==> config.mk <==
export PLATFORM = asap7
export DESIGN_NAME = alu_share_ctrl_flat
export DESIGN_NICKNAME = d
export VERILOG_FILES = /design/src/rtl/alu_share_ctrl_if.sv /design/src/rtl/alu_share_ctrl.sv /design/src/flat_wrapper.sv
export SDC_FILE = /design/constraint.sdc
export NUM_CORES = 1
export LEC_CHECK = 0
export BUFFER_PORTS_ARGS = -buffer_cell BUFx2_ASAP7_75t_R
export CAP_MARGIN = 20
export CORE_MARGIN = 1
export CORE_UTILIZATION = 49
export CORNER = TC
export CTS_CLUSTER_DIAMETER = 5
export DETAILED_ROUTE_END_ITERATION = 12
export GPL_TIMING_DRIVEN = 0
export PLACE_DENSITY = 0.76
export SETUP_SLACK_MARGIN = 20.0
export SLEW_MARGIN = 10
export SYNTH_ARGS = -nofsm -noshare
export SYNTH_HDL_FRONTEND = slang
export SYNTH_SLANG_ARGS = --single-unit
export TNS_END_PERCENT = 30
==> constraint.sdc <==
# times in ps, capacitances in fF
create_clock -name clk -period 485 [get_ports clk]
set_input_delay 24.25 -clock clk [delete_from_list [all_inputs] [get_ports clk]]
set_output_delay 24.25 -clock clk [all_outputs]
set_load 10 [all_outputs]
==> src/rtl/alu_share_ctrl_if.sv <==
// Command, ALU and response bundle for alu_share_ctrl. The slave view is the
// controller; the master view is the surrounding requesters, ALU and consumer.
interface alu_share_ctrl_if;
  logic       req0_valid;
  logic       req0_ready;
  logic [3:0] req0_a;
  logic [3:0] req0_b;
  logic [1:0] req0_op;
  logic       req1_valid;
  logic       req1_ready;
  logic [3:0] req1_a;
  logic [3:0] req1_b;
  logic [1:0] req1_op;
  logic [3:0] alu_a;
  logic [3:0] alu_b;
  logic [1:0] alu_sel;
  logic [7:0] alu_result;
  logic       rsp_valid;
  logic       rsp_ready;
  logic [7:0] rsp_data;
  logic       rsp_id;
  logic       rsp_err;
  logic       busy;

  modport slave (
    input  req0_valid, req0_a, req0_b, req0_op,
    input  req1_valid, req1_a, req1_b, req1_op,
    output req0_ready, req1_ready,
    output alu_a, alu_b, alu_sel,
    input  alu_result,
    output rsp_valid, rsp_data, rsp_id, rsp_err,
    input  rsp_ready,
    output busy
  );

  modport master (
    output req0_valid, req0_a, req0_b, req0_op,
    output req1_valid, req1_a, req1_b, req1_op,
    input  req0_ready, req1_ready,
    input  alu_a, alu_b, alu_sel,
    output alu_result,
    input  rsp_valid, rsp_data, rsp_id, rsp_err,
    output rsp_ready,
    input  busy
  );
endinterface

==> src/rtl/alu_share_ctrl.sv <==
// Round-robin controller sharing one registered 4-bit ALU between two requesters;
// divide-by-zero is answered locally and results return on a tagged valid/ready channel.
module alu_share_ctrl #(
  parameter int unsigned ALU_LAT = 1
) (
  input logic             clk,
  input logic             rst,
  alu_share_ctrl_if.slave bus
);
  typedef enum logic [1:0] {
    IDLE = 2'd0,
    WAIT = 2'd1,
    RESP = 2'd2
  } state_t;

  state_t     state;
  logic [2:0] count;
  logic       last_grant;
  logic       grant0;
  logic       grant1;
  logic       accept;
  logic       pick;
  logic [3:0] pick_a;
  logic [3:0] pick_b;
  logic [1:0] pick_op;
  logic       div_zero;
  logic [7:0] masked;

  // Grant only in IDLE; on a tie the requester that lost last time wins
  always_comb begin
    grant0 = 1'b0;
    grant1 = 1'b0;
    if (state == IDLE) begin
      if (bus.req0_valid && bus.req1_valid) begin
        grant0 = last_grant;
        grant1 = ~last_grant;
      end else begin
        grant0 = bus.req0_valid;
        grant1 = bus.req1_valid;
      end
    end else begin
      grant0 = 1'b0;
      grant1 = 1'b0;
    end
  end

  assign bus.req0_ready = grant0;
  assign bus.req1_ready = grant1;
  assign accept   = grant0 | grant1;
  assign pick     = grant1;
  assign pick_a   = pick ? bus.req1_a  : bus.req0_a;
  assign pick_b   = pick ? bus.req1_b  : bus.req0_b;
  assign pick_op  = pick ? bus.req1_op : bus.req0_op;
  assign div_zero = (pick_op == 2'b11) && (pick_b == 4'd0);

  // The ALU only refreshes the low bits; the upper bits of alu_result are stale
  assign masked = (bus.alu_sel == 2'b11) ? {4'd0, bus.alu_result[3:0]}
                                         : {3'd0, bus.alu_result[4:0]};

  // Controller FSM: all ALU drive and response outputs are registered here
  always_ff @(posedge clk or posedge rst) begin
    if (rst) begin
      state         <= IDLE;
      count         <= 3'd0;
      last_grant    <= 1'b1;
      bus.alu_a     <= 4'd0;
      bus.alu_b     <= 4'd0;
      bus.alu_sel   <= 2'd0;
      bus.rsp_valid <= 1'b0;
      bus.rsp_data  <= 8'd0;
      bus.rsp_id    <= 1'b0;
      bus.rsp_err   <= 1'b0;
      bus.busy      <= 1'b0;
    end else begin
      case (state)
        IDLE: begin
          if (accept) begin
            bus.alu_a   <= pick_a;
            bus.alu_b   <= pick_b;
            bus.alu_sel <= pick_op;
            bus.rsp_id  <= pick;
            last_grant  <= pick;
            bus.busy    <= 1'b1;
            if (div_zero) begin
              state         <= RESP;
              bus.rsp_valid <= 1'b1;
              bus.rsp_data  <= 8'd0;
              bus.rsp_err   <= 1'b1;
            end else begin
              state       <= WAIT;
              count       <= 3'(ALU_LAT);
              bus.rsp_err <= 1'b0;
            end
          end
        end
        WAIT: begin
          if (count == 3'd0) begin
            bus.rsp_data  <= masked;
            bus.rsp_valid <= 1'b1;
            state         <= RESP;
          end else begin
            count <= count - 3'd1;
          end
        end
        RESP: begin
          if (bus.rsp_ready) begin
            bus.rsp_valid <= 1'b0;
            bus.busy      <= 1'b0;
            state         <= IDLE;
          end
        end
        default: begin
          bus.rsp_valid <= 1'b0;
          bus.busy      <= 1'b0;
          state         <= IDLE;
        end
      endcase
    end
  end
endmodule

==> src/flat_wrapper.sv <==
// flat-port wrapper written by rule: the top's interface ports become plain ports
module alu_share_ctrl_flat 
#(
  parameter int unsigned ALU_LAT = 1
)
  (clk, rst, bus_req0_valid, bus_req0_a, bus_req0_b, bus_req0_op, bus_req1_valid, bus_req1_a, bus_req1_b, bus_req1_op, bus_req0_ready, bus_req1_ready, bus_alu_a, bus_alu_b, bus_alu_sel, bus_alu_result, bus_rsp_valid, bus_rsp_data, bus_rsp_id, bus_rsp_err, bus_rsp_ready, bus_busy);
  alu_share_ctrl_if bus_i ();
  input logic clk;
  input logic rst;
  input wire logic [$bits(bus_i.req0_valid)-1:0] bus_req0_valid;
  input wire logic [$bits(bus_i.req0_a)-1:0] bus_req0_a;
  input wire logic [$bits(bus_i.req0_b)-1:0] bus_req0_b;
  input wire logic [$bits(bus_i.req0_op)-1:0] bus_req0_op;
  input wire logic [$bits(bus_i.req1_valid)-1:0] bus_req1_valid;
  input wire logic [$bits(bus_i.req1_a)-1:0] bus_req1_a;
  input wire logic [$bits(bus_i.req1_b)-1:0] bus_req1_b;
  input wire logic [$bits(bus_i.req1_op)-1:0] bus_req1_op;
  output wire logic [$bits(bus_i.req0_ready)-1:0] bus_req0_ready;
  output wire logic [$bits(bus_i.req1_ready)-1:0] bus_req1_ready;
  output wire logic [$bits(bus_i.alu_a)-1:0] bus_alu_a;
  output wire logic [$bits(bus_i.alu_b)-1:0] bus_alu_b;
  output wire logic [$bits(bus_i.alu_sel)-1:0] bus_alu_sel;
  input wire logic [$bits(bus_i.alu_result)-1:0] bus_alu_result;
  output wire logic [$bits(bus_i.rsp_valid)-1:0] bus_rsp_valid;
  output wire logic [$bits(bus_i.rsp_data)-1:0] bus_rsp_data;
  output wire logic [$bits(bus_i.rsp_id)-1:0] bus_rsp_id;
  output wire logic [$bits(bus_i.rsp_err)-1:0] bus_rsp_err;
  input wire logic [$bits(bus_i.rsp_ready)-1:0] bus_rsp_ready;
  output wire logic [$bits(bus_i.busy)-1:0] bus_busy;
  assign bus_i.req0_valid = bus_req0_valid;
  assign bus_i.req0_a = bus_req0_a;
  assign bus_i.req0_b = bus_req0_b;
  assign bus_i.req0_op = bus_req0_op;
  assign bus_i.req1_valid = bus_req1_valid;
  assign bus_i.req1_a = bus_req1_a;
  assign bus_i.req1_b = bus_req1_b;
  assign bus_i.req1_op = bus_req1_op;
  assign bus_req0_ready = bus_i.req0_ready;
  assign bus_req1_ready = bus_i.req1_ready;
  assign bus_alu_a = bus_i.alu_a;
  assign bus_alu_b = bus_i.alu_b;
  assign bus_alu_sel = bus_i.alu_sel;
  assign bus_i.alu_result = bus_alu_result;
  assign bus_rsp_valid = bus_i.rsp_valid;
  assign bus_rsp_data = bus_i.rsp_data;
  assign bus_rsp_id = bus_i.rsp_id;
  assign bus_rsp_err = bus_i.rsp_err;
  assign bus_i.rsp_ready = bus_rsp_ready;
  assign bus_busy = bus_i.busy;
  alu_share_ctrl #(.ALU_LAT(ALU_LAT)) u_core (.clk(clk), .rst(rst), .bus(bus_i));
endmodule
# Yosys cells after proc, flatten, opt, wreduce, memory -nomap -nowiden
# Cells that the tools add are included.
[totals]
elab_cells = 66
input_bits = 33
out_inout_bits = 24
reg_bits = 28
[classes]
n_eq_ne = 10
n_bitwise = 3
mux = 29
reduce_logical = 12
add_sub_neg = 1
[op_table]
columns = ["op", "count"]
rows = [
  ["8-bit two-way mux", 3],
  ["8-bit one-hot mux with 2 select lines", 1],
  ["4-bit AND reduction", 3],
  ["1-bit two-way mux", 10],
  ["2-bit two-way mux", 5],
  ["3-bit two-way mux", 3],
  ["4-bit two-way mux", 2],
  ["2-bit == test (second input constant)", 3],
  ["2-bit by 1-bit inequality test with 1-bit output (second input constant)", 3],
  ["2-bit inequality test (second input constant)", 3],
  ["1-bit one-hot mux with 3 select lines", 2],
  ["2-bit one-hot mux with 3 select lines", 1],
  ["3-bit one-hot mux with 2 select lines", 1],
  ["3-bit AND reduction", 2],
  ["5-bit two-way mux", 1],
  ["4-bit zero test", 1],
  ["3-bit zero test", 1],
  ["3-bit by 1-bit subtractor with 3-bit output (second input constant)", 1],
  ["2-bit by 1-bit == test with 1-bit output (second input constant)", 1],
  ["1-bit logical AND", 2],
  ["2-bit zero test", 1],
  ["1-bit inverter", 2],
  ["2-bit AND reduction", 1],
  ["2-bit nonzero test", 1],
  ["1-bit OR", 1],
]

# Logic depth before layout (Yosys ltp)
# Gate-level depths: netlist (run 1).
[depth]
depth_word = 9
depth_mapped = 6
mapped_depth_nobuf = 6

# Least setup slack after synthesis (run 1)
# OpenSTA, ideal clock, no wires.
[synth_path]
path_type = "register to register"
startpoint = "register u_core.last_grant"
endpoint = "register u_core.count[2]"
arrival_ps = 250.6
setup_ps = 20.5
setup_slack_ps = 213.9
path_stages_with_launch = 6
t_required_ps = 464.5
cell_sequence = "DFFASRHQNx1 OAI21x1 INVx3 OR4x1 NAND2x2 AO221x2"
[synth_between]
elab_chain_cells = 8
[synth_rtl]
columns = ["item", "line_no", "text"]
rows = [
  ["start, declared", "alu_share_ctrl.sv:18", "logic last_grant;"],
  ["start signal, assigned", "alu_share_ctrl.sv:82", "last_grant <= pick;"],
  ["1-bit inverter *", "alu_share_ctrl.sv:36", "grant1 = ~last_grant;"],
  ["1-bit two-way mux *", "alu_share_ctrl.sv:34", "if (bus.req0_valid && bus.req1_valid) begin"],
  ["1-bit two-way mux *", "alu_share_ctrl.sv:33", "if (state == IDLE) begin"],
  ["via bus_req1_ready", "flat_wrapper.sv:19", "output wire logic [$bits(bus_i.req1_ready)-1:0] bus_req1_ready;"],
  ["2-bit two-way mux or 4-bit two-way mux (tied branches)", "alu_share_ctrl.sv:53, alu_share_ctrl.sv:52", ""],
  ["2-bit == test or 4-bit zero test (tied branches)", "alu_share_ctrl.sv:54", "assign div_zero = (pick_op == 2'b11) && (pick_b == 4'd0);"],
  ["1-bit logical AND", "alu_share_ctrl.sv:54", ""],
  ["2-bit inequality test (no line)", "-", ""],
  ["4-bit AND reduction (no line) *", "-", ""],
  ["end signal, assigned", "alu_share_ctrl.sv:91", "count <= 3'(ALU_LAT);"],
  ["end signal, assigned", "alu_share_ctrl.sv:102", "count <= count - 3'd1;"],
  ["end, declared", "alu_share_ctrl.sv:17", "logic [2:0] count;"],
]
# Mark *: on every way through the listed nets, which the timed path passes. The rest lies on a longest branch.
# A chain may end at the register's enable or synchronous reset.

# Worst setup path in the final report (run 1)
[layout_path]
startpoint = "register u_core.state[1]"
endpoint = "output port bus_req1_ready"
[layout_between]
elab_chain_cells = 2
[layout_rtl]
columns = ["item", "line_no", "text"]
rows = [
  ["start, declared", "alu_share_ctrl.sv:16", "state_t state;"],
  ["start signal, assigned", "alu_share_ctrl.sv:63", "state <= IDLE;"],
  ["start signal, assigned", "alu_share_ctrl.sv:85", "state <= RESP;"],
  ["start signal, assigned", "alu_share_ctrl.sv:90", "state <= WAIT;"],
  ["2-bit zero test", "alu_share_ctrl.sv:33", ""],
  ["1-bit two-way mux", "alu_share_ctrl.sv:33", ""],
  ["end, declared", "flat_wrapper.sv:19", ""],
]
# Every way passes these cells.

==> flow_metrics.tcl, run 1 <==
set metrics [dict create \
    fin_ws_ps 204 \
    cts_tree "done" \
    instances_no_fill 298 \
    root_buffer "BUFx2" \
    num_antenna_cells 0 \
    ant_nets 0 \
    synth.top_cells.by_area "DFFASRHQNx1 44%, AND2x2 7.8%, INVx1 6.5%" \
    rows 24 \
    ios 57 \
    initialDrtViolationCount 17 \
    grt_pass1_wl_um 719 \
    r2r_setup_slack_ps 205 \
    worst_r2r_path_depth 5 \
    numCtsBuffers 3 \
    synthAdderAreaFrac_pct 0 \
    cap_violations 0 \
    slew_headroom_pct 34.6 \
    finalSetupViolCount 0 \
    clock_skew_ps 4.16 \
    path_clk_slew_ps 41 \
    fin_crit_sh_pct 58.0 \
    final_cell_mix "70 x BUFx2, 32 x INVx1, 25 x DFFASRHQNx1, 25 x TIEHIx1, 19 x AND2x2" \
    power_density_nw_per_um2 14900 \
    ys_types 26 \
    routedWlPerCell_um 1.42 \
    cts_buffer_depth 2 \
    seq_area_um2 9.48 \
    clkLatencyLatePin_ps 49 \
    hp-start "bus_alu_result[3]" \
    synth_compound_area_share_pct 21.9 \
    area_growth_pct 33.6 \
    drive_gt1_share_pct 47.2 \
    synth-simple-area-share_pct 23.2 \
    arrival_ps 257 \
    drcViolationCount 0 \
    avgSynthCellArea_um2 0.132 \
    first_global_vias 1687 \
    hold_end "u_core.bus.rsp_data[3]" \
    critPathKind "flip-flop to output port" \
    final_nets 284 \
    utilization_pct 67.5 \
    core_area_um2 42.3 \
    grt_start_max_net_pins 26 \
    first_pass_iters 3 \
    htreeDepth 1 \
    grt_usage_pct 7.48 \
    async_reset_ff_share_pct 100 \
    cts_sinks 25 \
    slew_viol_final 0 \
    die-area_um2 74.1 \
    end_kind "output port" \
    cpPeakStageDelay_ps 79 \
    routabilityCongestion 0.506 \
    syn_inst 162 \
    hold_depth 3 \
    synth_seq_cells 25 \
    rsz0062_at_grt "false" \
    num_vias 1716 \
    final_hold_viol_count 0 \
    clock.fmax_mhz 3560 \
    hpwl_um 347 \
    mostFrequentLayoutCell "BUFx2" \
    synthXorXnorAreaFrac_pct 0 \
    synth_top_area_share_pct 44.3 \
    critical_path.cell_chain "AND3x1, OAI21x1, INVx3, BUFx2" \
    placed_cells 286 \
    yosysTopAreaCell "DFFASRHQNx1" \
    synth_comb_area_leader "simple AND/OR/NAND/NOR gates" \
    avgViaCountPerCell 5.76 \
    multi_input_area_um2 9.65 \
    setup_tns_ps 0 \
    worstSetupStartpointType "flip-flop" \
    critPathSlowestCell "DFFASRHQNx1" \
    yosysSeqAreaShare_pct 44.3 \
    cp_max_fo 10 \
    ys_warn_count 1 \
    hp-class "primary input to flip-flop" \
    ctsResizeCount 0 \
    io_buffer_count 50 \
    timing.rr.end "u_core.count[2]" \
    vdd_drop_max_mv 2.57 \
    status "complete, no violations" \
    overflow 0 \
    worst_pin_slew_ps 209 \
    totalWireLength_um 424 \
    power.leakage_nw 19.3 \
    fp.dieH_um 8.61 \
    synth_area_um2 21.4 \
    yosys_most_used_dff "DFFASRHQNx1" \
    required_ps 461 \
    post-route-min-period_ps 281 \
    start_util_pct 50.6 \
    fillers 245 \
    timing.rr.start "u_core.last_grant" \
    die_w_um 8.61 \
    dpl_worst_slack_ps 213 \
]
==> synthesized netlist by cell type, types with 5 or more instances <==
| cell type | count |
|---|---|
| BUFx2 | 9 |
| DFFASRHQNx1 | 25 |
| OR3x1 | 9 |
| NAND2x1 | 8 |
| AND2x2 | 19 |
| AND3x1 | 8 |
| AO21x1 | 6 |
| OA21x2 | 11 |
| OR4x1 | 6 |
| OA211x2 | 5 |
| INVx1 | 32 |
==> routing by layer <==
metal	up-vias	wire length, um	global-route usage (%)
M1	674	-	-
M2	894	152	15.2
M3	103	190	14.3
M4	43	38	2.41
M5	2	42	4.83
M6	0	0	0
M7	-	0	0
==> critical path, delay by kind of cell, from the launching register on <==
family,cells,cell delay (ps)
simple gates,1,34
flops,1,79
compound gates,1,25
buf+inv,2,67
==> how the worst max path moves through the flow <==
stage	start	to	slack (ps)	cells after the start
finish	u_core.state[1]	bus_req1_ready	204	4
detailed placement	u_core.last_grant	u_core.count[2]	213	5
CTS	u_core.state[1]	bus_req1_ready	203	4
global route	u_core.state[1]	bus_req1_ready	193	4
global placement	u_core.state[1]	u_core.count[2]	211	6
floorplan	u_core.last_grant	u_core.count[2]	214	5
==> report_power, final <==
part | switching (mW) | internal, mW | total, mW | leakage [nW]
registers | 0.0165 | 0.100 | 0.117 | 4.40
logic | 0.176 | 0.0996 | 0.276 | 14.3
clock network | 0.0177 | 0.0151 | 0.0328 | 0.512
total | 0.210 | 0.215 | 0.425 | 19.3
==> logic make-up (layout without fill, tap and decap cells) <==
| group | Yosys count | in the layout |
|---|---|---|
| AO/OA/AOI/OAI | 38 | 38 |
| buffers and inverters | 43 | 105 |
| flip-flops | 25 | 25 |
| other | 2 | 28 |
| AND/OR/NAND/NOR | 54 | 54 |
==> registers in the layout (all words and copies together), names as in the netlist, 2 cells and up <==
name and count:
u_core.bus.alu_b 4, u_core.count 3, u_core.bus.rsp_data 5, u_core.bus.alu_a 4
u_core.state 2, u_core.bus.alu_sel 2
==> layout make-up <==
cell class                 instances  area share [%]
tap                               48            4.90
tie                               28            4.28
multi-input combinational         92            33.8
sequential                        25            33.1
timing repair buffer              58            14.8
buffer                             9            2.29
clock buffer                       4            1.48
inverter                          34            5.35
==> timing repair <==
item,4_1_cts,5_1_grt
endpoints found under the hold margin,5,2
hold buffers,6,2
setup buffers,0,0
==> stage by stage <==
step                      hold WS, ps  total power, mW  cell area, um^2
after global routing            0.320            0.441             28.6
after global placement           47.5            0.392             27.6
after floorplan                  30.6            0.348             22.5
final                            3.55            0.425             28.6
after detailed placement         47.5            0.395             27.6
after CTS                       0.346            0.428             28.4
No activity file was read; power rests on OpenSTA's default activity.
==> run 2: changes to the inputs <==
==> constraint.sdc (replaced) <==
# times in ps, capacitances in fF
create_clock -name clk -period 260 [get_ports clk]
set_input_delay 13 -clock clk [delete_from_list [all_inputs] [get_ports clk]]
set_output_delay 13 -clock clk [all_outputs]
set_load 10 [all_outputs]
==> flow_metrics.tcl, run 2 (synthesis gave the netlist of run 1 again) <==
set metrics [dict create \
    status "complete, no violations" \
    first_global_vias 1676 \
    cts_tree "done" \
    arrival_ps 295 \
    grt_pass1_wl_um 732 \
    final_cell_mix "74 x BUFx2, 31 x INVx1, 25 x DFFASRHQNx1, 25 x TIEHIx1, 18 x AND2x2" \
    largest_reg_flops 5 \
    numCtsBuffers 3 \
    top_regs "u_core.bus.rsp_data (5), u_core.bus.alu_a (4), u_core.bus.alu_b (4)" \
    num_vias 1821 \
    hpwl_um 344 \
    initialDrtViolationCount 24 \
    die_w_um 8.61 \
    cts_sinks 25 \
    regMostFlops "u_core.bus.rsp_data" \
    ant_nets 0 \
    slew_viol_final 0 \
    fin_ws_ps 2.17 \
    post-route-min-period_ps 258 \
    required_ps 297 \
    root_buffer "BUFx2" \
    final_nets 308 \
    dpl_worst_slack_ps -11.7 \
    grt_usage_pct 7.51 \
    worst_r2r_path_depth 6 \
    final_hold_viol_count 0 \
    cap_violations 0 \
    fin_crit_sh_pct 99.2 \
    clock.fmax_mhz 3880 \
    hold_depth 3 \
    cp_max_fo 6 \
    end_kind "flip-flop" \
    utilization_pct 73.3 \
    path_clk_slew_ps 40 \
    fp.dieH_um 8.61 \
    totalWireLength_um 473 \
    clkLatencyLatePin_ps 49 \
    power_density_nw_per_um2 27300 \
    rows 24 \
    io_buffer_count 50 \
    routedWlPerCell_um 1.47 \
    die-area_um2 74.1 \
    htreeDepth 1 \
    drcViolationCount 0 \
    slew_headroom_pct 32.3 \
    vdd_drop_max_mv 4.90 \
    overflow 0 \
    routabilityCongestion 0.506 \
    start_util_pct 50.6 \
    drive_gt1_share_pct 52.6 \
    cts_buffer_depth 2 \
    worstSetupStartpointType "flip-flop" \
    hp-class "primary input to flip-flop" \
    rsz0062_at_grt "true" \
    finalSetupViolCount 0 \
    critPathKind "flip-flop to flip-flop" \
    ios 57 \
    mostFrequentLayoutCell "BUFx2" \
    clock_skew_ps 4.17 \
    avgViaCountPerCell 5.66 \
    fillers 234 \
    first_pass_iters 3 \
    core_area_um2 42.3 \
    grt_start_max_net_pins 26 \
    area_growth_pct 45.1 \
    power.leakage_nw 23.0 \
    worst_pin_slew_ps 217 \
    num_antenna_cells 0 \
]
run 2: metal layers:
metal | vias to the layer above | GRT usage, % | share of wire (%) | wire length [um]
M4 | 35 | 2.41 | 8.0 | 38
M1 | 722 | - | - | -
M5 | 0 | 3.68 | 7.2 | 34
M2 | 961 | 15.7 | 37 | 173
M6 | 0 | 0 | 0 | 0
M7 | - | 0 | 0 | 0
M3 | 103 | 14.9 | 48 | 227
run 2: worst max-delay path, stage by stage (launching register included):
cell and delay (ps):
DFFASRHQNx1 81, AND3x1 29, OAI21x1 15, INVx3 16, OR4x1 46, NAND2x2 26, AO221x2 32
run 2: layout make-up:
type / count / area (um^2) / area share [%]
buffer: 9 / 0.816 / 2.63
timing repair buffer: 82 / 6.47 / 20.8
multi-input combinational: 92 / 9.83 / 31.6
tap: 48 / 1.40 / 4.51
tie: 28 / 1.22 / 3.94
inverter: 34 / 1.55 / 4.98
sequential: 25 / 9.48 / 30.5
clock buffer: 4 / 0.292 / 0.939
run 2: worst paths after layout:
check                      slack (ps)                     end           startpoint
max                                 2         u_core.count[2]      u_core.state[1]
min                                 8  u_core.bus.rsp_data[4]    bus_alu_result[4]
max reg2reg                         2         u_core.count[2]      u_core.state[1]
min reg2reg                        54     u_core.bus.alu_b[3]  u_core.bus.alu_b[3]
max in group asynchronous         161       u_core.last_grant                  rst
min in group asynchronous           9     u_core.bus.alu_a[1]                  rst
run 2: per-stage QoR:
step                      TNS [ps]  hold WS [ps]  instances  power, mW  cell area (um^2)
final                            0          7.84        322      0.847              31.1
after global routing         -8.65          5.22        322      0.871              31.1
after CTS                        0         0.131        312      0.812              29.7
after detailed placement     -40.7          36.7        286      0.737              27.6
after global placement       -41.6          36.7        286      0.732              27.6
after floorplan              -21.6          19.4        188      0.649              22.5
run 2: where the power goes:
group | internal (mW) | switching [mW] | leakage [nW]
logic | 0.236 | 0.347 | 18.3
registers | 0.187 | 0.0288 | 4.40
clock network | 0.0158 | 0.0323 | 0.273
total | 0.439 | 0.408 | 23.0
run 2: repair_timing:
action / CTS / global route
hold buffers: 14 / 2
resized for setup: 6 / 10
hold endpoints to repair: 8 / 2
setup buffers: 8 / 8
pin swaps: 4 / 10
setup endpoints to repair: 21 / 24
==> run 3: changes to the inputs <==
--- a/config.mk
+++ b/config.mk
@@ -7,7 +7,7 @@
 export LEC_CHECK = 0
 export BUFFER_PORTS_ARGS = -buffer_cell BUFx2_ASAP7_75t_R
 export CAP_MARGIN = 20
-export CORE_MARGIN = 1
+export CORE_MARGIN = 2
 export CORE_UTILIZATION = 49
 export CORNER = TC
 export CTS_CLUSTER_DIAMETER = 5
==> flow_metrics.tcl, run 3 (synthesis gave the netlist of run 1 again) <==
set metrics [dict create \
    cap_violations 0 \
    critical_path.cell_chain "AND3x1, OAI21x1, INVx3, OR4x1, NAND2x2, OA211x2" \
    clock_skew_ps 6.39 \
    mostFrequentLayoutCell "BUFx2" \
    slew_headroom_pct 33.5 \
    avgViaCountPerCell 5.68 \
    cts_tree "done" \
    numCtsBuffers 3 \
    hp-start "bus_alu_result[4]" \
    status "finished with violations" \
    path_clk_slew_ps 46 \
    timing.rr.end "u_core.bus.rsp_valid" \
    worst_r2r_path_depth 6 \
    utilization_pct 75.6 \
    clock.fmax_mhz 3810 \
    power.leakage_nw 22.7 \
    cp_max_fo 6 \
    largest_reg_flops 5 \
    rsz0062_at_grt "true" \
    fillers 253 \
    first_pass_iters 3 \
    cts_sinks 25 \
    seq_area_um2 9.48 \
    first_global_vias 1691 \
    start_util_pct 52.7 \
    final_nets 302 \
    hp-class "primary input to flip-flop" \
    dpl_worst_slack_ps -12.7 \
    vdd_drop_max_mv 9.49 \
    multi_input_area_um2 10.1 \
    grt_start_max_net_pins 26 \
    critPathSlowestCell "DFFASRHQNx1" \
    slew_viol_final 0 \
    violations "negative setup slack" \
    num_vias 1783 \
    regMostFlops "u_core.bus.rsp_data" \
    arrival_ps 303 \
    num_antenna_cells 0 \
    rows 23 \
    cpPeakStageDelay_ps 80 \
    end_kind "flip-flop" \
    die-area_um2 113 \
    initialDrtViolationCount 41 \
    grt_pass1_wl_um 794 \
    fin_ws_ps -2.61 \
    area_growth_pct 43.3 \
    hpwl_um 392 \
    io_buffer_count 50 \
    final_hold_viol_count 0 \
    worstSetupStartpointType "flip-flop" \
    fin_crit_sh_pct 101 \
    post-route-min-period_ps 263 \
    core_area_um2 40.6 \
    root_buffer "BUFx2" \
    required_ps 301 \
    ant_nets 0 \
    hold_end "u_core.bus.rsp_data[4]" \
    overflow 0 \
    drcViolationCount 0 \
    drive_gt1_share_pct 51.1 \
    worst_pin_slew_ps 213 \
    power_density_nw_per_um2 27200 \
    htreeDepth 1 \
    routedWlPerCell_um 1.65 \
    ios 57 \
    timing.rr.start "u_core.state[1]" \
    totalWireLength_um 519 \
    dpl_cell_area_um2 27.5 \
    die_w_um 10.6 \
    routabilityCongestion 0.517 \
    final_cell_area_um2 30.7 \
    hold_depth 3 \
    fp.dieH_um 10.6 \
    r2r_setup_slack_ps -3 \
    critPathKind "flip-flop to flip-flop" \
    final_cell_mix "72 x BUFx2, 31 x INVx1, 25 x DFFASRHQNx1, 25 x TIEHIx1, 12 x AND2x2" \
    clkLatencyLatePin_ps 52 \
    grt_usage_pct 5.43 \
    cts_buffer_depth 2 \
    top_regs "u_core.bus.rsp_data (5), u_core.bus.alu_a (4), u_core.bus.alu_b (4)" \
    finalSetupViolCount 3 \
]
## run 3: final cells by class
cell class | count | share of cell area (%)
buffer | 9 | 2.90
clock buffer | 3 | 0.713
clock inverter | 1 | 0.285
inverter | 34 | 5.04
multi-input combinational | 92 | 32.8
sequential | 25 | 30.9
tap | 46 | 4.37
tie | 28 | 3.99
timing repair buffer | 76 | 19.0
## run 3: worst max path at each step
stage	from	end	slack, ps	cells past startpoint
final	u_core.state[1]	u_core.bus.rsp_valid	-3	6
after global routing	u_core.state[1]	u_core.bus.rsp_err	-8	6
after CTS	u_core.state[1]	u_core.count[2]	0.05	6
after detailed placement	u_core.state[0]	u_core.bus.alu_sel[0]	-13	5
after global placement	u_core.state[1]	u_core.count[2]	-12	6
after floorplan	u_core.state[1]	u_core.count[2]	-9	6
## run 3: power by group
part | internal, mW | switching (mW) | total (mW)
registers | 0.187 | 0.0310 | 0.218
logic | 0.223 | 0.342 | 0.566
clock network | 0.0140 | 0.0358 | 0.0498
total | 0.424 | 0.409 | 0.834
## run 3: critical path: cells and delay by family, from the launching register on
family	cells	cell delay, ps
and+or+nand+nor	3	104
DFF	1	80
AOI/OAI and AO/OA	2	48
buffers and inverters	1	18
## run 3: metrics by stage
| stage | setup TNS (ps) | hold slack, ps | std cells | total power, mW |
|---|---|---|---|---|
| after detailed placement | -53.3 | 36.3 | 284 | 0.739 |
| after floorplan | -21.6 | 19.4 | 188 | 0.649 |
| after global routing | -36.2 | 0.188 | 314 | 0.862 |
| after CTS | 0 | 1.77 | 309 | 0.807 |
| after global placement | -49.1 | 36.0 | 284 | 0.736 |
| final | -7.60 | 3.23 | 314 | 0.834 |
## run 3: layer usage
metal / GRT usage [%] / vias to the layer above / routed length [um]
M1: - / 710 / -
M2: 10.3 / 928 / 177
M3: 11.2 / 102 / 245
M4: 2.09 / 43 / 43
M5: 3.00 / 0 / 53
M6: 0 / 0 / 0
M7: 0 / - / 0
## run 3: what timing repair did
item	in CTS	in global routing
resized for setup	5	18
setup buffers	5	4
pin swaps	4	19
setup endpoints to repair	23	24
hold endpoints to repair	8	0
cloned	0	1
hold buffers	16	0
